The PDK used here is ASAP7 with modified .lib files: the timing, capacitance and power values were changed, while the .lef, .gds and wire RC files are unchanged. All results below are for the modified .lib, and differ from what the original PDK gives.

**src/rtl/dot_product_ctrl.sv**
```systemverilog
// rtl/dot_product_ctrl.sv - dot-product sequencer: launches one mem_reader pass and accumulates products
//
// Launches a mem_reader pass on start, accumulates mem1_data*mem2_data for each
// valid element pair, verifies the element count and returns the sum through a
// valid/ready result handshake.
//
// Ports:
//   clk, rst_n              clock, asynchronous active-low reset
//   start                   pass request (sampled only in IDLE)
//   busy                    high whenever not IDLE
//   start_reading           one-cycle launch pulse to mem_reader
//   reading_done            pass-complete indication from mem_reader
//   data_valid              mem1_data/mem2_data hold a valid element pair
//   mem1_data, mem2_data    operand elements (unsigned)
//   elem_count              elements accepted in the current pass
//   result, result_valid    dot product and its valid flag
//   result_ready            consumer accepts the result
//   error                   pass ended abnormally (count mismatch or timeout)

`timescale 1ns/1ps

module dot_product_ctrl #(
  parameter int DATA_WIDTH   = 8,
  parameter int VECTOR_WIDTH = 4,
  parameter int ACC_WIDTH    = 2*DATA_WIDTH + $clog2(VECTOR_WIDTH),
  parameter int TIMEOUT      = 64
) (
  input  logic                               clk,
  input  logic                               rst_n,
  input  logic                               start,
  output logic                               busy,
  output logic                               start_reading,
  input  logic                               reading_done,
  input  logic                               data_valid,
  input  logic [DATA_WIDTH-1:0]              mem1_data,
  input  logic [DATA_WIDTH-1:0]              mem2_data,
  output logic [$clog2(VECTOR_WIDTH+1)-1:0]  elem_count,
  output logic [ACC_WIDTH-1:0]               result,
  output logic                               result_valid,
  input  logic                               result_ready,
  output logic                               error
);

  localparam int CW = $clog2(VECTOR_WIDTH+1);
  localparam int TW = $clog2(TIMEOUT+1);
  localparam int PW = 2*DATA_WIDTH;

  localparam logic [CW-1:0] VW_C    = CW'(VECTOR_WIDTH);
  localparam logic [TW-1:0] TO_LAST = TW'(TIMEOUT-1);

  typedef enum logic [1:0] {
    IDLE   = 2'd0,
    LAUNCH = 2'd1,
    ACCUM  = 2'd2,
    DONE   = 2'd3
  } state_t;

  state_t          state, state_next;
  logic [TW-1:0]   timer, timer_n;
  logic [ACC_WIDTH-1:0] acc_n;
  logic [CW-1:0]   cnt_n;
  logic            err_n;
  logic [PW-1:0]   prod;

  // Zero-extend before multiplying so the product is full-width unsigned.
  assign prod = {{DATA_WIDTH{1'b0}}, mem1_data} * {{DATA_WIDTH{1'b0}}, mem2_data};

  always_ff @(posedge clk or negedge rst_n) begin
    if (!rst_n) begin
      state         <= IDLE;
      timer         <= '0;
      result        <= '0;
      elem_count    <= '0;
      error         <= 1'b0;
      busy          <= 1'b0;
      start_reading <= 1'b0;
      result_valid  <= 1'b0;
    end else begin
      state         <= state_next;
      timer         <= timer_n;
      result        <= acc_n;
      elem_count    <= cnt_n;
      error         <= err_n;
      // Status outputs are registered from the next state so they line up
      // with the state they describe.
      busy          <= (state_next != IDLE);
      start_reading <= (state_next == LAUNCH);
      result_valid  <= (state_next == DONE);
    end
  end

  always_comb begin
    state_next = state;
    timer_n    = timer;
    acc_n      = result;
    cnt_n      = elem_count;
    err_n      = error;

    case (state)
      IDLE: begin
        if (start) begin
          state_next = LAUNCH;
          timer_n    = '0;
          acc_n      = '0;
          cnt_n      = '0;
          err_n      = 1'b0;
        end
      end

      LAUNCH: state_next = ACCUM;

      ACCUM: begin
        if (data_valid) begin
          timer_n = '0;
          if (elem_count < VW_C) begin
            acc_n = result + ACC_WIDTH'(prod);
            cnt_n = elem_count + 1'b1;
          end else begin
            // Surplus element: dropped, but the pass is flagged.
            err_n = 1'b1;
          end
        end else begin
          timer_n = timer + 1'b1;
        end

        // cnt_n already includes a same-cycle element.
        if (reading_done) begin
          state_next = DONE;
          if (cnt_n != VW_C) err_n = 1'b1;
        end else if (!data_valid && timer == TO_LAST) begin
          state_next = DONE;
          err_n      = 1'b1;
        end
      end

      DONE: begin
        if (result_ready) state_next = IDLE;
      end

      default: state_next = IDLE;
    endcase
  end

endmodule
```
**config.mk**
```make
export PLATFORM = asap7
export DESIGN_NAME = dot_product_ctrl
export DESIGN_NICKNAME = d
export VERILOG_FILES = /design/src/rtl/dot_product_ctrl.sv
export SDC_FILE = /design/constraint.sdc
export NUM_CORES = 1
export LEC_CHECK = 0
export BC_NLDM_LIB_FILES = /design/modified/asap7sc7p5t_AO_RVT_FF_nldm_211120.lib /design/modified/asap7sc7p5t_INVBUF_RVT_FF_nldm_220122.lib /design/modified/asap7sc7p5t_OA_RVT_FF_nldm_211120.lib /design/modified/asap7sc7p5t_SIMPLE_RVT_FF_nldm_211120.lib /design/modified/asap7sc7p5t_SEQ_RVT_FF_nldm_220123.lib
export BUFFER_PORTS_ARGS = -buffer_cell BUFx2_ASAP7_75t_R
export CORE_ASPECT_RATIO = 0.8
export CORE_MARGIN = 1
export CORE_UTILIZATION = 55
export CORNER = BC
export CTS_CLUSTER_SIZE = 16
export DETAILED_ROUTE_END_ITERATION = 8
export MAX_ROUTING_LAYER = M5
export PLACE_DENSITY = 0.8
export SLEW_MARGIN = 20
export SYNTH_ARGS = -nofsm -noshare
export SYNTH_HDL_FRONTEND = slang
export SYNTH_SLANG_ARGS = --single-unit
```
**constraint.sdc**
```tcl
# times in ps, capacitances in fF
create_clock -name clk -period 485 [get_ports clk]
set_input_delay 145.5 -clock clk [delete_from_list [all_inputs] [get_ports clk]]
set_output_delay 145.5 -clock clk [all_outputs]
set_load 0.5 [all_outputs]
```
**asap7_excerpts/config.mk**
```make
# Excerpt of asap7/config.mk
# The design's config.mk overrides what is set with ?=.
export DONT_USE_CELLS          = *x1p*_ASAP7* *xp*_ASAP7*
export DONT_USE_CELLS          += SDF* ICG*
export PLACE_DENSITY ?= 0.60
export MIN_ROUTING_LAYER       ?= M2
export MIN_CLK_ROUTING_LAYER   ?= M4
export MAX_ROUTING_LAYER       ?= M7
```
**asap7_excerpts/tech.lef**
```lef
# Excerpt of asap7/lef/asap7_tech_1x_201209.lef
LAYER M1
  TYPE ROUTING ;
  DIRECTION VERTICAL ;
  PITCH 0.036 ;
  WIDTH 0.018 ;
END M1
LAYER M2
  TYPE ROUTING ;
  DIRECTION HORIZONTAL ;
  WIDTH 0.018 ;
  PITCH 0.045 0.036 ;
END M2
LAYER M3
  TYPE ROUTING ;
  DIRECTION VERTICAL ;
  PITCH 0.036 ;
  WIDTH 0.018 ;
END M3
LAYER M4
  TYPE ROUTING ;
  DIRECTION HORIZONTAL ;
  PITCH 0.048 ;
  WIDTH 0.024 ;
END M4
LAYER M5
  TYPE ROUTING ;
  DIRECTION VERTICAL ;
  PITCH 0.048 ;
  WIDTH 0.024 ;
END M5
LAYER M6
  TYPE ROUTING ;
  DIRECTION HORIZONTAL ;
  PITCH 0.064 ;
  WIDTH 0.032 ;
END M6
LAYER M7
  TYPE ROUTING ;
  DIRECTION VERTICAL ;
  PITCH 0.064 ;
  WIDTH 0.032 ;
  TYPE ROUTING ;
  DIRECTION VERTICAL ;
END M7
# Excerpt of asap7/lef/asap7sc7p5t_28_R_1x_220121a.lef
SITE asap7sc7p5t
  CLASS CORE ;
  SIZE 0.054 BY 0.270 ;
END asap7sc7p5t
```
**asap7_excerpts/setRC.tcl**
```tcl
# Excerpt of asap7/setRC.tcl
# kohm/um and fF/um, for estimates until the routed wires are extracted.
set_layer_rc -layer M2 -resistance 4.62311E-02 -capacitance 1.84542E-01
set_layer_rc -layer M3 -resistance 3.63251E-02 -capacitance 1.53955E-01
set_layer_rc -layer M4 -resistance 2.03083E-02 -capacitance 1.89434E-01
set_layer_rc -layer M5 -resistance 1.93005E-02 -capacitance 1.71593E-01
set_layer_rc -layer M6 -resistance 1.18619E-02 -capacitance 1.76146E-01
set_layer_rc -layer M7 -resistance 1.25311E-02 -capacitance 1.47030E-01
set_wire_rc -signal -resistance 3.23151E-02 -capacitance 1.73323E-01
set_wire_rc -clock -resistance 5.13971E-02 -capacitance 1.44549E-01
```
**asap7_excerpts/modified/cells.lib**
```liberty
/* modified .lib (not the original values) */
/* An excerpt, not the whole library; the values are the modified ones that the flow read. Cells:
   for some kinds of gate, the type with the most total area after synthesis of run 1. It also
   covers part of the worst setup path after synthesis of run 1. Some of that path's arcs have their
   delay table, with only the index points near the path's slews and loads. Of an arc's conditions,
   only those that set its delay on the path are kept. Further tables are examples, with their first
   few index points only. Units and nominal conditions, the same in each file, are given once. Other
   cells, attributes and tables are omitted. */
/* /design/modified/asap7sc7p5t_AO_RVT_FF_nldm_211120.lib (modified) */
library (asap7sc7p5t_AO_RVT_FF_nldm_211120) {
  delay_model : table_lookup;
  capacitive_load_unit (1,ff);
  leakage_power_unit : "1pW";
  time_unit : "1ps";
  voltage_unit : "1V";
  nom_voltage : 0.77;
  lu_table_template (delay_template_7x7_x1) {
    variable_1 : input_net_transition;
    variable_2 : total_output_net_capacitance;
  }
  cell (AO32x1_ASAP7_75t_R) {
    area : 0.11664;
    leakage_power () {
      value : 160.478;
    }
    pin (Y) {
      direction : output;
      function : "(A1 * A2 * A3) + (B1 * B2)";
      timing () {
        related_pin : "A3";
        timing_sense : positive_unate;
        timing_type : combinational;
        when : "(A1 * A2 * B1 * !B2)";
        cell_fall (delay_template_7x7_x1) {
          index_1 ("10, 20");
          index_2 ("0.72, 1.44, 2.88");
          values ( \
            "14.9408, 16.55, 19.231", \
            "16.507, 18.1167, 20.7922" \
          );
        }
      }
    }
    pin (A1) {
      direction : input;
      capacitance : 0.555933;
    }
    pin (A2) {
      direction : input;
      capacitance : 0.469737;
    }
    pin (A3) {
      direction : input;
      capacitance : 0.517448;
    }
    pin (B1) {
      direction : input;
      capacitance : 0.485909;
    }
    pin (B2) {
      direction : input;
      capacitance : 0.443089;
    }
  }
}
/* /design/modified/asap7sc7p5t_INVBUF_RVT_FF_nldm_220122.lib (modified) */
library (asap7sc7p5t_INVBUF_RVT_FF_nldm_211120) {
  lu_table_template (delay_template_7x7_x1) {
    variable_1 : input_net_transition;
    variable_2 : total_output_net_capacitance;
  }
  cell (BUFx2_ASAP7_75t_R) {
    area : 0.0729;
    leakage_power () {
      value : 150.473;
    }
    pin (Y) {
      direction : output;
      function : "A";
      timing () {
        related_pin : "A";
        timing_sense : positive_unate;
        timing_type : combinational;
        cell_rise (delay_template_7x7_x1) {
          index_1 ("5, 10");
          index_2 ("2.88, 5.76, 11.52, 23.04");
          values ( \
            "13.7827, 17.5147, 24.5763, 38.4582", \
            "15.1805, 18.9148, 25.9751, 39.8533" \
          );
        }
      }
    }
    pin (A) {
      direction : input;
      capacitance : 0.761695;
    }
  }
  cell (INVx1_ASAP7_75t_R) {
    area : 0.04374;
    leakage_power () {
      value : 61.9708;
    }
    pin (Y) {
      direction : output;
      function : "!A";
      timing () {
        related_pin : "A";
        timing_sense : negative_unate;
        timing_type : combinational;
        cell_rise (delay_template_7x7_x1) {
          index_1 ("10, 20, 40, 80");
          index_2 ("1.44, 2.88, 5.76");
          values ( \
            "8.15834, 11.707, 18.7747", \
            "10.7458, 14.9491, 22.0204", \
            "14.3092, 19.9399, 28.466", \
            "19.3349, 26.8407, 38.3191" \
          );
        }
      }
    }
    pin (A) {
      direction : input;
      capacitance : 0.840971;
    }
  }
}
/* /design/modified/asap7sc7p5t_OA_RVT_FF_nldm_211120.lib (modified) */
library (asap7sc7p5t_OA_RVT_FF_nldm_211120) {
  lu_table_template (delay_template_7x7_x1) {
    variable_1 : input_net_transition;
    variable_2 : total_output_net_capacitance;
  }
  cell (OA211x2_ASAP7_75t_R) {
    area : 0.11664;
    pin (Y) {
      direction : output;
      function : "(A1 * B * C) + (A2 * B * C)";
      timing () {
        related_pin : "C";
        timing_sense : positive_unate;
        timing_type : combinational;
        when : "(A1 * A2 * B)";
        cell_fall (delay_template_7x7_x1) {
          index_1 ("10, 20, 40");
          index_2 ("1.44, 2.88");
          values ( \
            "20.3561, 22.4277", \
            "22.6854, 24.7605", \
            "27.7227, 29.7991" \
          );
        }
      }
    }
    pin (A1) {
      direction : input;
      capacitance : 0.676458;
    }
    pin (A2) {
      direction : input;
      capacitance : 0.713024;
    }
    pin (B) {
      direction : input;
      capacitance : 0.546271;
    }
    pin (C) {
      direction : input;
      capacitance : 0.559076;
    }
  }
  cell (OA21x2_ASAP7_75t_R) {
    area : 0.10206;
    leakage_power () {
      value : 187.061;
    }
    pin (Y) {
      direction : output;
      function : "(A1 * B) + (A2 * B)";
    }
    pin (A1) {
      direction : input;
      capacitance : 0.772946;
    }
    pin (A2) {
      direction : input;
      capacitance : 0.810612;
    }
    pin (B) {
      direction : input;
      capacitance : 0.795401;
    }
  }
}
/* /design/modified/asap7sc7p5t_SIMPLE_RVT_FF_nldm_211120.lib (modified) */
library (asap7sc7p5t_SIMPLE_RVT_FF_nldm_250407) {
  lu_table_template (delay_template_7x7) {
    variable_1 : input_net_transition;
    variable_2 : total_output_net_capacitance;
  }
  power_lut_template (power_template_7x7) {
    variable_1 : input_transition_time;
    variable_2 : total_output_net_capacitance;
  }
  cell (AND2x2_ASAP7_75t_R) {
    area : 0.08748;
    cell_leakage_power : 173.64;
    leakage_power () {
      value : 173.64;
    }
    pin (Y) {
      direction : output;
      function : "(A * B)";
      timing () {
        related_pin : "B";
        timing_sense : positive_unate;
        timing_type : combinational;
        cell_rise (delay_template_7x7) {
          index_1 ("10, 20, 40, 80");
          index_2 ("1.44, 2.88");
          values ( \
            "14.0865, 16.287", \
            "16.4331, 18.6324", \
            "19.536, 21.7797", \
            "23.5726, 25.8574" \
          );
        }
      }
    }
    pin (A) {
      direction : input;
      capacitance : 0.74084;
    }
    pin (B) {
      direction : input;
      capacitance : 0.755884;
    }
  }
  cell (FAx1_ASAP7_75t_R) {
    area : 0.20412;
    cell_leakage_power : 157.064;
    leakage_power () {
      value : 157.064;
    }
    pin (CON) {
      direction : output;
      function : "(!A * !B) + (!A * !CI) + (!B * !CI)";
      internal_power () {
        related_pin : "CI";
        rise_power (power_template_7x7) {
          index_1 ("5, 10");
          index_2 ("0.72, 1.44, 2.88");
          values ( \
            "0.30445, 0.306547, 0.308091", \
            "0.299969, 0.303258, 0.306097" \
          );
        }
      }
    }
    pin (SN) {
      direction : output;
      function : "(A * B * !CI) + (A * !B * CI) + (!A * B * CI) + (!A * !B * !CI)";
      timing () {
        related_pin : "B";
        timing_sense : non_unate;
        timing_type : combinational;
        cell_fall (delay_template_7x7) {
          index_1 ("10, 20");
          index_2 ("0.72, 1.44");
          values ( \
            "26.0203, 34.7512", \
            "28.7781, 37.5498" \
          );
        }
      }
    }
    pin (A) {
      direction : input;
      capacitance : 2.10458;
    }
    pin (B) {
      direction : input;
      capacitance : 2.30924;
    }
    pin (CI) {
      direction : input;
      capacitance : 1.70083;
    }
  }
  cell (NAND2x1_ASAP7_75t_R) {
    area : 0.08748;
    cell_leakage_power : 110.264;
    leakage_power () {
      value : 110.264;
    }
    pin (Y) {
      direction : output;
      function : "(!A) + (!B)";
      timing () {
        related_pin : "A";
        timing_sense : negative_unate;
        timing_type : combinational;
        cell_rise (delay_template_7x7) {
          index_1 ("5, 10");
          index_2 ("0.72, 1.44, 2.88");
          values ( \
            "6.2815, 7.90333, 11.0559", \
            "7.60912, 9.24064, 12.4147" \
          );
        }
      }
    }
    pin (A) {
      direction : input;
      capacitance : 1.15451;
    }
    pin (B) {
      direction : input;
      capacitance : 1.15619;
    }
  }
  cell (NOR2x1_ASAP7_75t_R) {
    area : 0.08748;
    cell_leakage_power : 51.3776;
    leakage_power () {
      value : 51.3776;
    }
    pin (Y) {
      direction : output;
      function : "(!A * !B)";
      timing () {
        related_pin : "A";
        timing_sense : negative_unate;
        timing_type : combinational;
        cell_rise (delay_template_7x7) {
          index_1 ("5, 10");
          index_2 ("0.72, 1.44");
          values ( \
            "6.45256, 8.24906", \
            "7.61158, 9.46542" \
          );
        }
      }
    }
    pin (A) {
      direction : input;
      capacitance : 1.32912;
    }
    pin (B) {
      direction : input;
      capacitance : 1.34711;
    }
  }
  cell (OR2x2_ASAP7_75t_R) {
    area : 0.08748;
    pin (Y) {
      direction : output;
      function : "(A) + (B)";
      timing () {
        related_pin : "A";
        timing_sense : positive_unate;
        timing_type : combinational;
        cell_fall (delay_template_7x7) {
          index_1 ("10, 20");
          index_2 ("1.44, 2.88");
          values ( \
            "17.9842, 20.4638", \
            "20.2414, 22.7221" \
          );
        }
      }
    }
    pin (A) {
      direction : input;
      capacitance : 0.786543;
    }
    pin (B) {
      direction : input;
      capacitance : 0.783698;
    }
  }
  cell (OR3x1_ASAP7_75t_R) {
    area : 0.08748;
    cell_leakage_power : 109.938;
    leakage_power () {
      value : 109.938;
    }
    pin (Y) {
      direction : output;
      function : "(A) + (B) + (C)";
    }
    pin (A) {
      direction : input;
      capacitance : 0.895562;
    }
    pin (B) {
      direction : input;
      capacitance : 0.840066;
    }
    pin (C) {
      direction : input;
      capacitance : 0.885387;
    }
  }
  cell (TIEHIx1_ASAP7_75t_R) {
    area : 0.04374;
    cell_leakage_power : 1.46159;
    leakage_power () {
      value : 1.46159;
    }
    pin (H) {
      direction : output;
      function : "1";
    }
  }
  cell (XNOR2x2_ASAP7_75t_R) {
    area : 0.16038;
    cell_leakage_power : 296.381;
    leakage_power () {
      value : 296.381;
    }
    pin (Y) {
      direction : output;
      function : "(A * B) + (!A * !B)";
      internal_power () {
        related_pin : "B";
        rise_power (power_template_7x7) {
          index_1 ("5, 10, 20");
          index_2 ("1.44, 2.88, 5.76");
          values ( \
            "0.653443, 0.663755, 0.672506", \
            "0.6472, 0.656895, 0.666182", \
            "0.643416, 0.653305, 0.662679" \
          );
        }
      }
    }
    pin (A) {
      direction : input;
      capacitance : 1.12553;
    }
    pin (B) {
      direction : input;
      capacitance : 1.05491;
    }
  }
  cell (XOR2x1_ASAP7_75t_R) {
    area : 0.17496;
    pin (Y) {
      direction : output;
      function : "(A * !B) + (!A * B)";
      timing () {
        related_pin : "A";
        timing_sense : positive_unate;
        timing_type : combinational;
        when : "!B";
        cell_fall (delay_template_7x7) {
          index_1 ("5, 10, 20");
          index_2 ("0.72, 1.44, 2.88");
          values ( \
            "18.0619, 19.6668, 22.3324", \
            "19.3225, 20.9223, 23.5977", \
            "21.8178, 23.4089, 26.0821" \
          );
        }
      }
    }
    pin (A) {
      direction : input;
      capacitance : 1.76847;
    }
    pin (B) {
      direction : input;
      capacitance : 1.7648;
    }
  }
}
/* /design/modified/asap7sc7p5t_SEQ_RVT_FF_nldm_220123.lib (modified) */
library (asap7sc7p5t_SEQ_RVT_FF_nldm_220123) {
  lu_table_template (delay_template_7x7) {
    variable_1 : input_net_transition;
    variable_2 : total_output_net_capacitance;
  }
  power_lut_template (passive_power_template_7x1) {
    variable_1 : input_transition_time;
  }
  cell (DFFASRHQNx1_ASAP7_75t_R) {
    area : 0.37908;
    leakage_power () {
      value : 278.38;
    }
    pin (QN) {
      direction : output;
      function : "IQN";
      timing () {
        related_pin : "CLK";
        timing_sense : non_unate;
        timing_type : rising_edge;
        cell_rise (delay_template_7x7) {
          index_1 ("5, 10");
          index_2 ("0.72, 1.44, 2.88");
          values ( \
            "42.116, 46.1424, 52.7882", \
            "43.8433, 47.8811, 54.5301" \
          );
        }
      }
    }
    pin (CLK) {
      direction : input;
      capacitance : 0.719507;
      internal_power () {
        when : "(!D * !RESETN * !SETN * !QN)";
        rise_power (passive_power_template_7x1) {
          index_1 ("5, 10");
          values ( \
            "0.304395, 0.299991" \
          );
        }
      }
    }
    pin (D) {
      direction : input;
      capacitance : 0.891503;
    }
    pin (RESETN) {
      direction : input;
      capacitance : 1.14816;
    }
    pin (SETN) {
      direction : input;
      capacitance : 1.66518;
    }
    ff (IQN,IQNN) {
      clear : "!SETN";
      clocked_on : "CLK";
      next_state : "!D";
      preset : "!RESETN";
    }
  }
}
```
Results with the modified .lib:
Word-level counts from Yosys, hierarchy flattened
Index checks and enable logic that the tools add are counted.

word-level totals
  register bits after elaboration = 34
  word-level logic and storage cells = 54
  RAM bits = 0
  ROM bits = 0
  output and inout bits = 25
  latch bits = 0
  memories = 0

cells by class
  shift operators = 0
  reductions and logical operators = 7
  bitwise gates (word level) = 0
  muxes and demuxes = 24
  eq/ne operators = 10
  divide/modulo/power cells = 0
  add/subtract/negate cells = 3
  multiply operators = 1
  $lt $le $gt $ge = 1

operators with widths
  kind                                                                   count
  18-bit two-way mux                                                     3
  18-bit one-hot mux with 2 select lines                                 1
  18-bit by 16-bit adder with 18-bit output                              1
  8-bit by 8-bit multiplier with 16-bit output                           1
  7-bit two-way mux                                                      2
  7-bit one-hot mux with 2 select lines                                  1
  3-bit two-way mux                                                      4
  2-bit two-way mux                                                      4
  2-bit one-hot mux with 4 select lines                                  1
  7-bit by 1-bit adder with 7-bit output, second input constant          1
  7-bit by 6-bit equality test with 1-bit output, second input constant  1
  2-bit equality test, second input constant                             3
  1-bit two-way mux                                                      6
  2-bit inequality test, second input constant                           3
  3-bit one-hot mux with 2 select lines                                  1
  2-bit by 1-bit equality test with 1-bit output, second input constant  2
  4-bit AND reduction                                                    1
  2-bit nonzero test                                                     2
  3-bit by 1-bit adder with 3-bit output, second input constant          1
  3-bit < comparator, second input constant                              1
  3-bit inequality test, second input constant                           1
  2-bit logical NOT                                                      1
  1-bit one-hot mux with 2 select lines                                  1
  2-bit AND reduction                                                    1
  2 further kinds                                                        2

Longest topological paths before layout
Gate-level depths: netlist of run 1.

  depth after elaboration = 8
  depth in mapped cells = 17
  depth with buffers taken out = 16

Least setup slack after synthesis of run 1
Ideal clock, no wire load.

  kind = input port to flip-flop
  start = input mem1_data[5]
  end = register result[14]
  arrival time = 529.6 ps
  slack = -50.6 ps
  stages on the path = 16
  required time = 479.1 ps
  library setup time = 5.9 ps
  cell sequence = BUFx2 > AND2x2 > FAx1 > INVx1 > FAx1 > INVx1 > FAx1 > INVx1 > FAx1 > XNOR2x2 > OR2x2 > OR3x1 > OR3x1 > OA211x2 > XOR2x1 > AO32x1

on the way
  longest elaborated chain between the ends = 5

ends and longest elaborated chain
  item                                          RTL line  source
  start, declared                               35        input logic [DATA_WIDTH-1:0] mem1_data,
  8-bit by 8-bit multiplier with 16-bit output  66        assign prod = {{DATA_WIDTH{1'b0}}, mem1_data} * {{DATA_WIDTH{1'b0}}, mem2_data};
  18-bit by 16-bit adder with 18-bit output     116       acc_n = result + ACC_WIDTH'(prod);
  18-bit two-way mux                            115       if (elem_count < VW_C) begin
  18-bit two-way mux                            113       if (data_valid) begin
  18-bit one-hot mux with 2 select lines        99        case (state)
  end signal, assigned                          81        result <= acc_n;
  end, declared                                 38        output logic [ACC_WIDTH-1:0] result,

No other way between the ends. The select of a mux whose other input is x is not followed.
A chain may end at the register's enable or synchronous reset.

Worst setup path after layout of run 1
  start = input mem1_data[6]
  end = register result[14]

The elaborated chain is that of the path after synthesis.

Use of the excerpt's cells after synthesis of run 1
cells by type
  cell type         count  area (um^2)
  DFFASRHQNx1       34     12.889
  FAx1              48     9.798
  XNOR2x2           30     4.811
  AND2x2            48     4.199
  INVx1             86     3.762
  NAND2x1           39     3.412
  AO32x1            14     1.633
  OA21x2            16     1.633
  BUFx2             21     1.531
  OR3x1             12     1.050
  NOR2x1            10     0.875
  OR2x2             8      0.700
  OA211x2           4      0.467
  XOR2x1            1      0.175
  TIEHIx1           1      0.044
  other types (21)  100    12.174
  total             472    59.151

Slew, load and delay along the worst setup path after synthesis of run 1
Ideal clock, no wire load.

start of the path
  kind = input port to flip-flop
  input arrival = 145.5 ps

arc by arc
  cell type  timing arc  edges         slew at the input (ps)  fanout  output load (fF)  arc delay (ps)  output arrival (ps)
  BUFx2      A -> Y      rise -> rise  0.0                     8       7.21              17.9            163.4
  AND2x2     B -> Y      rise -> rise  22.0                    1       2.31              18.1            181.5
  FAx1       B -> CON    rise -> fall  9.9                     2       1.91              17.6            199.1
  FAx1       CON -> SN   fall -> rise  26.5                    1       0.84              14.0            213.0
  INVx1      A -> Y      rise -> fall  25.9                    1       2.31              12.8            225.9
  FAx1       B -> CON    fall -> rise  15.9                    1       2.31              25.2            251.0
  FAx1       CON -> SN   rise -> fall  39.7                    1       0.84              13.7            264.8
  INVx1      A -> Y      fall -> rise  20.9                    1       2.31              13.5            278.2
  FAx1       B -> SN     rise -> fall  17.3                    1       0.84              29.5            307.7
  INVx1      A -> Y      fall -> rise  20.9                    1       1.70              11.7            319.4
  FAx1       CI -> SN    rise -> rise  14.4                    3       3.12              54.4            373.8
  XNOR2x2    B -> Y      rise -> fall  62.0                    3       2.61              38.5            412.3
  OR2x2      A -> Y      fall -> fall  14.0                    2       1.65              19.2            431.6
  OR3x1      B -> Y      fall -> fall  8.7                     1       0.89              20.8            452.3
  OR3x1      C -> Y      fall -> fall  9.7                     2       1.16              22.4            474.7
  OA211x2    C -> Y      fall -> fall  10.8                    1       1.76              21.0            495.7
  XOR2x1     A -> Y      fall -> fall  8.6                     1       0.51              18.5            514.2
  AO32x1     A3 -> Y     fall -> fall  10.5                    1       0.89              15.4            529.6

end of the path
  arrival time = 529.6 ps
  required time = 479.1 ps
  slack = -50.6 ps

Results with the modified .lib:
==> results of run 1 <==
[power groups by stage]
stage          registers (uW)  clock network, uW  logic (uW)
5_1_grt                   201               75.1        1090
3_3_place_gp              198                  0         973
2_1_floorplan             184                  0         777
6_report                  198               70.8        1040
4_1_cts                   198               71.5        1020
3_5_place_dp              200                  0         988
[synthesized netlist by cell type (2+ instances only)]
cell type,n,area share (%)
INVx1,86,6.4
AND2x2,48,7.1
FAx1,48,17
NAND2x1,39,5.8
DFFASRHQNx1,34,22
XNOR2x2,30,8.1
BUFx2,21,2.6
AO21x1,16,2.4
OA21x2,16,2.8
XOR2x2,15,4.1
AND3x1,14,2.1
AO32x1,14,2.8
MAJx2,12,2.7
OR3x1,12,1.8
NOR2x1,10,1.5
OAI21x1,10,2.0
OR2x2,8,1.2
AND4x1,4,0.69
OA211x2,4,0.79
XNOR2x1,4,1.2
AO221x1,3,0.74
AOI21x1,3,0.59
OAI22x1,3,0.74
OR4x1,3,0.52
AO22x1,2,0.44
AOI211x1,2,0.59
BUFx3,2,0.30
[metrics by stage]
| stage | cell area [sq um] | setup slack [ps] | std cells | util, % | setup TNS, ps |
|---|---|---|---|---|---|
| 5_1_grt | 73.6 | -10.5 | 680 | 69.3 | -15.7 |
| 4_1_cts | 71.9 | -1.69 | 675 | 67.8 | -1.69 |
| 6_report | 73.6 | 5.49 | 680 | 69.3 | 0 |
| 3_3_place_gp | 70.6 | -43.6 | 662 | 66.6 | -333 |
| 3_5_place_dp | 70.6 | -50.0 | 662 | 66.6 | -405 |
| 2_1_floorplan | 62.8 | -34.2 | 505 | - | -216 |
[registers in the layout (all words and copies together) (netlist names)]
name	flops
result	18
timer	7
elem_count	3
state	2
busy	1
error	1
result_valid	1
start_reading	1
[cell families after synthesis]
group	count (synthesis)	share of synthesized area, %
compound gates	76	14.5
xor+xnor	50	13.7
fa+ha+maj	60	19.2
buf+inv	109	9.24
flops	34	21.8
other cells	1	0.0739
simple gates	142	21.4
[worst max-delay path: cells and delay by family]
family                     cells  cell delay [ps]
xor gates and xnor gates       2               48
adders and majority gates      4              139
buffers and inverters          5               66
AOI/OAI and AO/OA              2               36
and+or+nand+nor                4               77
[per-layer routing]
metal | share of wire (%) | up-vias | global-route usage, %
M1 | - | 1629 | -
M2 | 35 | 2485 | 22.6
M3 | 52 | 297 | 20.6
M4 | 11 | 27 | 1.85
M5 | 1.7 | 0 | 1.63
M6 | 0 | 0 | -
M7 | 0 | - | -
[worst max-delay path by stage]
stage	slack, ps	endpoint	depth (start not counted)	startpoint
floorplan	-34	result[14]	16	mem1_data[4]
global placement	-44	result[14]	16	mem1_data[4]
detailed placement	-50	result[14]	16	mem2_data[6]
CTS	-2	result[14]	17	mem1_data[5]
global route	-10	result[14]	17	mem1_data[6]
finish	5	result[14]	17	mem1_data[6]
[what timing repair did]
item                                    CTS  global route
hold buffers                              0             0
endpoints found under the setup margin    4             5
gates resized for setup                   2            32
setup buffers                             6             5
endpoints found under the hold margin     0             0
pin swaps                                 8            33
[cell type report]
| class | count | area share, % |
|---|---|---|
| inverters | 86 | 5.11 |
| well taps | 68 | 2.70 |
| repair buffers | 123 | 15.3 |
| multi-input cells | 328 | 56.4 |
| clock inverters | 1 | 0.119 |
| clock buffers | 6 | 0.852 |
| flip-flops and latches | 34 | 17.5 |
| tie cells | 34 | 2.02 |
==> run metrics, run 1 <==
full die area between 150 and 200 sq um; Comb pwr share 79.5%; # IOs 47; Syn Area/Cell around 0.13 sq um; most common cell after layout, fill and taps aside INVx1; Synth Register Bits 34; sequential share of power around 15%; slew at the pin closest to its max-slew limit ~140 ps; WHS Endpoint error; Static Leak just under 0.08 uW; unrepaired setup endpoints after global routing yes; die width about 14 um; Crit-path slowest cell FAx1; GR Overflow Total 0; flop-to-flop setup slack ~70 ps; Yosys cell types 36; wl on M2 396 um; clock tree buffer depth 2; clock network fraction of design power between 5 and 6%; ys async rst share 100%; Detail Route Antenna Nets 0; Setup Viol. Count Final 0; final hold slack approximately 42 ps; top_reg_cell synth DFFASRHQNx1; Initial DRT Pass Iterations 4; clock sinks 34; Initial Util a little under three fifths; routed len/inst about 1.7 um; outcome complete, no violations; Root Buffer BUFx4; FF/Latch Area 12.9 sq um; Final nets slightly below 700; P_sw roughly 690 uW; Seq/Total Area, Yosys between 20% and 30%; Area Growth Syn to Fin 24.4%; Synth Warn # 1; Worst Path Max Fanout 6; vias in the first global route 4344; Cells after Synth roughly 470; Power Total roughly 1300 uW; worst min-delay path category register to register; CP Data Required Time roughly 520 ps; WP data arrival roughly 520 ps; M3 routed WL 592 um; final setup skew approximately 2.4 ps; area of the core between 100 and 150 sq um; drc violations 0; area of the multi-input gates between 40 and 50 sq um; M4 WL about 130 um; reg2reg path depth 15; H-tree Lvls 2; critical path type primary input to register; Tmin final 480 ps; Worst VDD drop between 6 and 7 mV; Fillers about 530; HP Start error; CP dominant cell by count FAx1; Starting DRT DRC Count ~110; die height 11.3 um; largest net degree at the start of global routing 35; hold path cells 1; Vias between 4000 and 5000; final slew viol count 0; Mapped Area 59.2 sq um; CTS tree done; Final Cycle Share between 90% and 100%; Worst Setup End Kind register; P_int 618 uW; crit start category primary input; Vias/cell 6.53; cell area power density between 15000 and 20000 nW/um^2; fmax ~2.1 GHz; commonest non-fill, non-tap cells in the layout INVx1 (86), BUFx3 (75), FAx1 (48); worst r2r src result[4]; row cnt 34; Slew Limit Headroom 55.3%; DRT Wirelength 1140 um; first-pass GRT wire length slightly below 2000 um; Final Hold Vio Count 0; Final Wtd Congestion between 0.6 and 0.7; Clock Latency Late Sink ~40 ps; critical-path cell list BUFx12f -> AND2x4 -> FAx1 -> INVx1 -> FAx1 -> INVx1 -> FAx1 -> INVx1 -> FAx1 -> BUFx3 -> XNOR2x2 -> OR2x2 -> OR3x1 -> OR3x1 -> OA211x2 -> XOR2x1 -> AO32x1; share of layout cells above drive strength 1 around 44%; critical path's largest stage delay around 39 ps; GRT Util Overall 12.6%; ANT cells 0; buffers added on ports 46; TritonCTS buffer count 5; Reg2Reg Capture Point result[15]; Max Cap Viol 0; Worst-path clk slew approximately 17 ps; switch share 52.9%; DP HPWL slightly below 1000 um
(Power assumes the default switching activity.)
==> run 2, diff against run 1 <==
- CORE_ASPECT_RATIO: 0.8 -> 1.75
Results with the modified .lib:
==> run 2 against run 1 <==
  * Critical path depth rose by 1
  * Combinational power about the same
  * First-iteration DRC count fell by 32%
  * Maximum frequency decreased by 0.83%
  * Via count about the same
  * Worst setup slack worse by 4.0 ps
  * Worst hold slack better by 0.23 ps
  * Utilization up 2.0 points
==> run metrics, run 2 (synthesized netlist as in run 1, its figures left out) <==
worst r2r src result[6] (was result[4]); Setup Viol. Count Final 0 (unchanged); Initial DRT Pass Iterations 4 (unchanged); Area Growth Syn to Fin 26.7% (was 24.4%); Worst Path Max Fanout 7 (was 6); M3 routed WL 784 um (was 592 um); flop-to-flop setup slack 63 ps (was 70 ps); number of flip-flops in the largest register 18 (unchanged); area of the core 105 sq um (was 106 sq um); Initial Util 56.3% (was 55.8%); worst min-delay path category register to register (unchanged); Final nets 686 (was 682); final hold slack 42.6 ps (was 42.4 ps); critical-path cell list BUFx12f -> BUFx12f -> BUFx3 -> AND2x4 -> FAx1 -> INVx1 -> FAx1 -> INVx1 -> FAx1 -> INVx1 -> FAx1 -> XNOR2x2 -> OR2x2 -> OR3x1 -> OR3x1 -> OA211x2 -> XOR2x1 -> AO32x1 (was BUFx12f -> AND2x4 -> FAx1 -> INVx1 -> FAx1 -> INVx1 -> FAx1 -> INVx1 -> FAx1 -> BUFx3 -> XNOR2x2 -> OR2x2 -> OR3x1 -> OR3x1 -> OA211x2 -> XOR2x1 -> AO32x1); CP Data Required Time 522 ps (was 521 ps); Starting DRT DRC Count 75 (was 111); final slew viol count 0 (unchanged); die width 9.84 um (was 13.6 um); critical path's largest stage delay 45 ps (was 39 ps); WP data arrival 521 ps (was 515 ps); row cnt 50 (was 34); ANT cells 0 (unchanged); Tmin final 484 ps (was 480 ps); routed len/inst 1.73 um (was 1.67 um); M4 WL 82 um (was 130 um); die height 15.7 um (was 11.3 um); Clock Latency Late Sink 41 ps (was 40 ps); Root Buffer BUFx4 (unchanged); GRT Util Overall 13.0% (was 12.6%); Static Leak 0.0798 uW (was 0.0789 uW); final setup skew 3.12 ps (was 2.39 ps); commonest non-fill, non-tap cells in the layout INVx1 (86), BUFx3 (80), FAx1 (48) (was INVx1 (86), BUFx3 (75), FAx1 (48)); CP delay by family, top adder cells (unchanged); reg2reg path depth 15 (unchanged); fmax 2.07 GHz (was 2.09 GHz); Vias 4434 (was 4438); Vias/cell 6.18 (was 6.53); DRT Wirelength 1240 um (was 1140 um); H-tree Lvls 2 (unchanged); fin area 74.9 sq um (was 73.6 sq um); slew at the pin closest to its max-slew limit 144 ps (was 143 ps); Final Wtd Congestion 0.620 (was 0.643); WHS Endpoint error (unchanged); unrepaired setup endpoints after global routing yes (unchanged); hold path cells 1 (unchanged); cell area power density 17800 nW/um^2 (about the same); vias in the first global route 4529 (was 4344); Buf/Inv on CP 6 (was 5); HP Start error (unchanged); Detail Route Antenna Nets 0 (unchanged); critical path type primary input to register (unchanged); Worst Setup End Kind register (unchanged); CTS tree done (unchanged); CP dominant cell by count FAx1 (unchanged); Crit-path slowest cell FAx1 (unchanged); area post-placement 71.6 sq um (was 70.6 sq um); largest reg by FF count result (unchanged); drc violations 0 (unchanged); crit start category primary input (unchanged); Reg2Reg Capture Point result[15] (unchanged); share of layout cells above drive strength 1 44.6% (was 43.8%); outcome complete, no violations (unchanged); TritonCTS buffer count 5 (unchanged); full die area 155 sq um (was 153 sq um); Worst-path clk slew 20 ps (was 17 ps); clock tree buffer depth 2 (unchanged); most common cell after layout, fill and taps aside INVx1 (unchanged); buffers added on ports 46 (unchanged); wl on M2 332 um (was 396 um); biggest regs result: 18 flops, timer: 7 flops, elem_count: 3 flops (unchanged); Fillers 529 (was 527); first-pass GRT wire length 2000 um (was 1920 um); clock sinks 34 (unchanged); DP HPWL 1050 um (was 970 um); largest net degree at the start of global routing 35 (unchanged); Slew Limit Headroom 55.1% (was 55.3%); Worst VDD drop 5.50 mV (was 6.02 mV); Max Cap Viol 0 (unchanged); Final Hold Vio Count 0 (unchanged); hold buffers post-CTS 0 (unchanged); Final Cycle Share 99.7% (was 98.9%); # IOs 47 (unchanged); GR Overflow Total 0 (unchanged)
## run 2: cell count changes in the layout (fill, tap and decap cells not counted), sizes merged
| cell | delta |
|---|---|
| INV | +2 |
| BUF | +3 |
## run 2: worst reg2reg max path, stage by stage (launching register included)
cell and delay [ps]:
DFFASRHQNx1 68, FAx1 58, FAx1 43, INVx1 14
FAx1 33, INVx1 14, FAx1 42, INVx1 18
FAx1 21, AO21x1 15, AO221x1 14, AO221x1 16
AOI211x1 9, AO21x1 9, XNOR2x2 22, AO32x1 12
## run 2: cell type report
cell class              count  area, sq um  area share, %
multi-input cells         328         41.6           55.5
flip-flops and latches     34         12.9           17.2
well taps                 100         2.92           3.89
clock inverters             3        0.277          0.370
clock buffers               5        0.510          0.681
inverters                  86         3.76           5.02
tie cells                  34         1.49           1.98
repair buffers            127         11.5           15.4
## run 2: metal layers
metal	global-route usage, %	part of all wire, %
M2	17.3	27
M3	26.2	63
M4	1.33	6.6
M5	2.14	3.3
M6	-	0
M7	-	0
## run 2: worst max-delay path by stage
stage,startpoint,endpoint,slack [ps],cells after the start
6_report,mem1_data[6],result[14],1,18
5_1_grt,mem1_data[6],result[15],-12,18
4_1_cts,mem1_data[5],result[14],-1,17
3_5_place_dp,mem1_data[4],result[14],-58,16
3_3_place_gp,mem1_data[4],result[14],-51,16
2_1_floorplan,mem1_data[4],result[14],-34,16
## run 2: where the power goes
part	switching [uW]	internal, uW	total (uW)	leakage, uW
combinational	605	453	1060	0.0733
sequential	58.2	140	199	0.00542
clock	53.1	22.3	75.4	0.00106
total	716	616	1330	0.0798
## run 2: stage by stage
step	setup slack, ps	utilization, %	total power, uW	setup TNS (ps)	std cells
after global routing	-12.0	71.4	1380	-42.4	717
after detailed placement	-57.6	68.2	1190	-457	692
after CTS	-1.09	69.5	1300	-1.09	706
after global placement	-50.8	68.2	1180	-427	692
after floorplan	-34.2	-	961	-216	505
final	1.47	71.4	1330	0	717
## run 2: timing repair
action                     CTS  global route
pin swaps                   16            34
setup endpoints to repair    5             8
gates resized for setup      2            23
setup buffers                6            11
==> run 3, diff against run 2 <==
- CORE_MARGIN: 1 -> not set
- PLACE_DENSITY: 0.8 -> 0.77
- clock period: 485 -> 510 ps (I/O delays scaled with it)
Results with the modified .lib:
==> run 3 against run 2 <==
  * Flip-flop and latch count stayed put
  * Combinational power down 9%
  * Worst setup slack improved by 8.1 ps
  * Largest power group unchanged
  * Largest cell class unchanged
  * Register-to-register slack better by 30 ps
  * Wire length fell by 7.4%
  * Non-clock buffer count down 17
  * Global-route usage fell by 0.50 points
  * Die area unchanged
  * Count of clock-buffer cells in the layout rose by 2
  * Critical path depth shrank 1
  * Clock power up 21%
  * Clock skew decreased by 0.46 ps
==> run metrics, run 3 (synthesized netlist as in run 1, its figures left out) <==
DP Cell Count 685 (was 692); fin area 72.7 sq um (was 74.9 sq um); unrepaired setup endpoints after global routing yes (unchanged); die width 9.84 um (unchanged); Comb pwr share 77.5% (was 79.4%); worst min-delay path category register to register (unchanged); Tmin final around 500 ps; full die area 155 sq um (unchanged); M4 WL 73 um (was 82 um); DP HPWL 1000 um (was 1050 um); number of flip-flops in the largest register 18 (unchanged); Vias 4260 (was 4434); cell area power density 17100 nW/um^2 (was 17800 nW/um^2); final slew viol count 0 (unchanged); Worst VDD drop 5.76 mV (was 5.50 mV); Static Leak 0.0757 uW (was 0.0798 uW); reg2reg path depth 14 (was 15); P_sw 660 uW (was 716 uW); Initial Util 56.3% (unchanged); wl on M2 325 um (was 332 um); area post-placement 70.9 sq um (was 71.6 sq um); most common cell after layout, fill and taps aside INVx1 (unchanged); critical path type primary input to register (unchanged); M3 routed WL 712 um (was 784 um); DRT Wirelength 1150 um (was 1240 um); Final Hold Vio Count 0 (unchanged); buffers added on ports 46 (unchanged); clock tree buffer depth 2 (unchanged); Worst Setup End Kind register (unchanged); final setup skew 2.66 ps (was 3.12 ps); Vias/cell 6.09 (was 6.18); GR Overflow Total 0 (unchanged); Worst Path Max Fanout 5 (was 7); slew at the pin closest to its max-slew limit 145 ps (was 144 ps); biggest regs result: 18 flops, timer: 7 flops, elem_count: 3 flops (unchanged); switch share 53.1% (was 53.8%); H-tree Lvls 2 (unchanged); Crit-path slowest cell FAx1 (unchanged); drc violations 0 (unchanged); commonest non-fill, non-tap cells in the layout INVx1 (86), BUFx3 (61), FAx1 (48) (was INVx1 (86), BUFx3 (80), FAx1 (48)); Initial DRT Pass Iterations 4 (unchanged); WP data arrival 526 ps (was 521 ps); Area Growth Syn to Fin 22.9% (was 26.7%); vias in the first global route 4345 (was 4529); Final Core Density 69.3% (was 71.4%); critical-path cell list BUFx2 -> BUFx6f -> NAND2x2 -> FAx1 -> FAx1 -> BUFx3 -> XOR2x2 -> FAx1 -> FAx1 -> FAx1 -> AO21x1 -> AO221x1 -> AO221x1 -> AOI211x1 -> AO21x1 -> XNOR2x2 -> AO32x1 (was BUFx12f -> BUFx12f -> BUFx3 -> AND2x4 -> FAx1 -> INVx1 -> FAx1 -> INVx1 -> FAx1 -> INVx1 -> FAx1 -> XNOR2x2 -> OR2x2 -> OR3x1 -> OR3x1 -> OA211x2 -> XOR2x1 -> AO32x1); Final Cycle Share a little over nine tenths; critical path's largest stage delay 45 ps (about the same); outcome complete, no violations (unchanged); row cnt 50 (unchanged); Setup Viol. Count Final 0 (unchanged); Starting DRT DRC Count 111 (was 75); sequential share of power 15.1% (was 14.9%); Detail Route Antenna Nets 0 (unchanged); P_int 583 uW (was 616 uW); area of the core 105 sq um (unchanged); crit start category primary input (unchanged); Final Wtd Congestion 0.599 (was 0.620); # IOs 47 (unchanged); TritonCTS buffer count 5 (unchanged); CP Data Required Time 535 ps (was 522 ps); die height 15.7 um (unchanged); Slew Limit Headroom 54.7% (was 55.1%); fmax 2.00 GHz; CP dominant cell by count FAx1 (unchanged); GRT Util Overall 12.5% (was 13.0%); Max Cap Viol 0 (unchanged); Clock Latency Late Sink 40 ps (was 41 ps); final hold slack 42.7 ps (was 42.6 ps); share of layout cells above drive strength 1 42.5% (was 44.6%); ANT cells 0 (unchanged); largest net degree at the start of global routing 35 (unchanged); first-pass GRT wire length 1950 um (was 2000 um); Root Buffer BUFx4 (unchanged); hold path cells 1 (unchanged); largest reg by FF count result (unchanged); clock network fraction of design power 7.3% (was 5.7%); Layout Cells excl Fill 700 (was 717); total negative slack 0 ps (unchanged); clock sinks 34 (unchanged); Final nets 669 (was 686); Worst-path clk slew 18 ps (was 20 ps); CTS tree done (unchanged); routed len/inst 1.64 um (was 1.73 um)
-- run 3: cell types whose count changed in the layout (fill, tap and decap cells not counted), moves of 2 or more --
cell	delta
NAND2x1	+3
NAND2x2	-3
BUFx3	-19
BUFx12f	-4
BUFx2	+8
INVx4	-2
-- run 3: repair_timing --
| item | in CTS | in global routing |
|---|---|---|
| cloned | 0 | 0 |
| hold buffers | 0 | 0 |
| setup buffers | 1 | 6 |
| resized for setup | 0 | 1 |
| pin swaps | 1 | 8 |
| setup endpoints to repair | 1 | 4 |
-- run 3: critical path, delay by kind of cell --
kind                       cells  cell delay [ps]
AOI/OAI and AO/OA              6               76
xor gates and xnor gates       2               51
adders and majority gates      5              185
buffers and inverters          3               49
and+or+nand+nor                1                9
-- run 3: layout make-up --
class,count,area (sq um)
multi-input cells,328,41.4
tie cells,34,1.49
inverters,86,3.76
fillers,549,32.3
well taps,100,2.92
repair buffers,110,9.13
clock inverters,1,0.0729
clock buffers,7,1.06
flip-flops and latches,34,12.9
-- run 3: final timing paths --
kind / slack [ps] / start / end
max reg2reg: 93 / result[5] / result[15]
min: 43 / error / error
max: 10 / mem1_data[4] / result[15]
max in group asynchronous: 347 / rst_n / timer[4]
min in group asynchronous: 127 / rst_n / elem_count[2]
min reg2reg: 43 / error / error
-- run 3: metrics by stage --
step,setup slack [ps],power [uW]
floorplan,-16.9,914
global placement,-38.4,1120
detailed placement,-41.8,1130
CTS,0.499,1230
global route,-0.760,1300
finish,9.57,1240
-- run 3: power groups by stage --
stage	sequential [uW]	combinational [uW]	clock, uW
2_1_floorplan	175	739	0
3_3_place_gp	190	926	0
6_report	188	963	91.3
4_1_cts	188	945	91.9
5_1_grt	191	1010	94.7
3_5_place_dp	191	936	0
-- run 3: metal layers --
layer | vias to the layer above | track usage, % | share of wire [%]
M2 | 2406 | 17.8 | 28
M7 | - | - | 0
M4 | 42 | 1.15 | 6.4
M1 | 1604 | - | -
M5 | 0 | 2.22 | 3.1
M3 | 208 | 24.2 | 62
M6 | 0 | - | 0
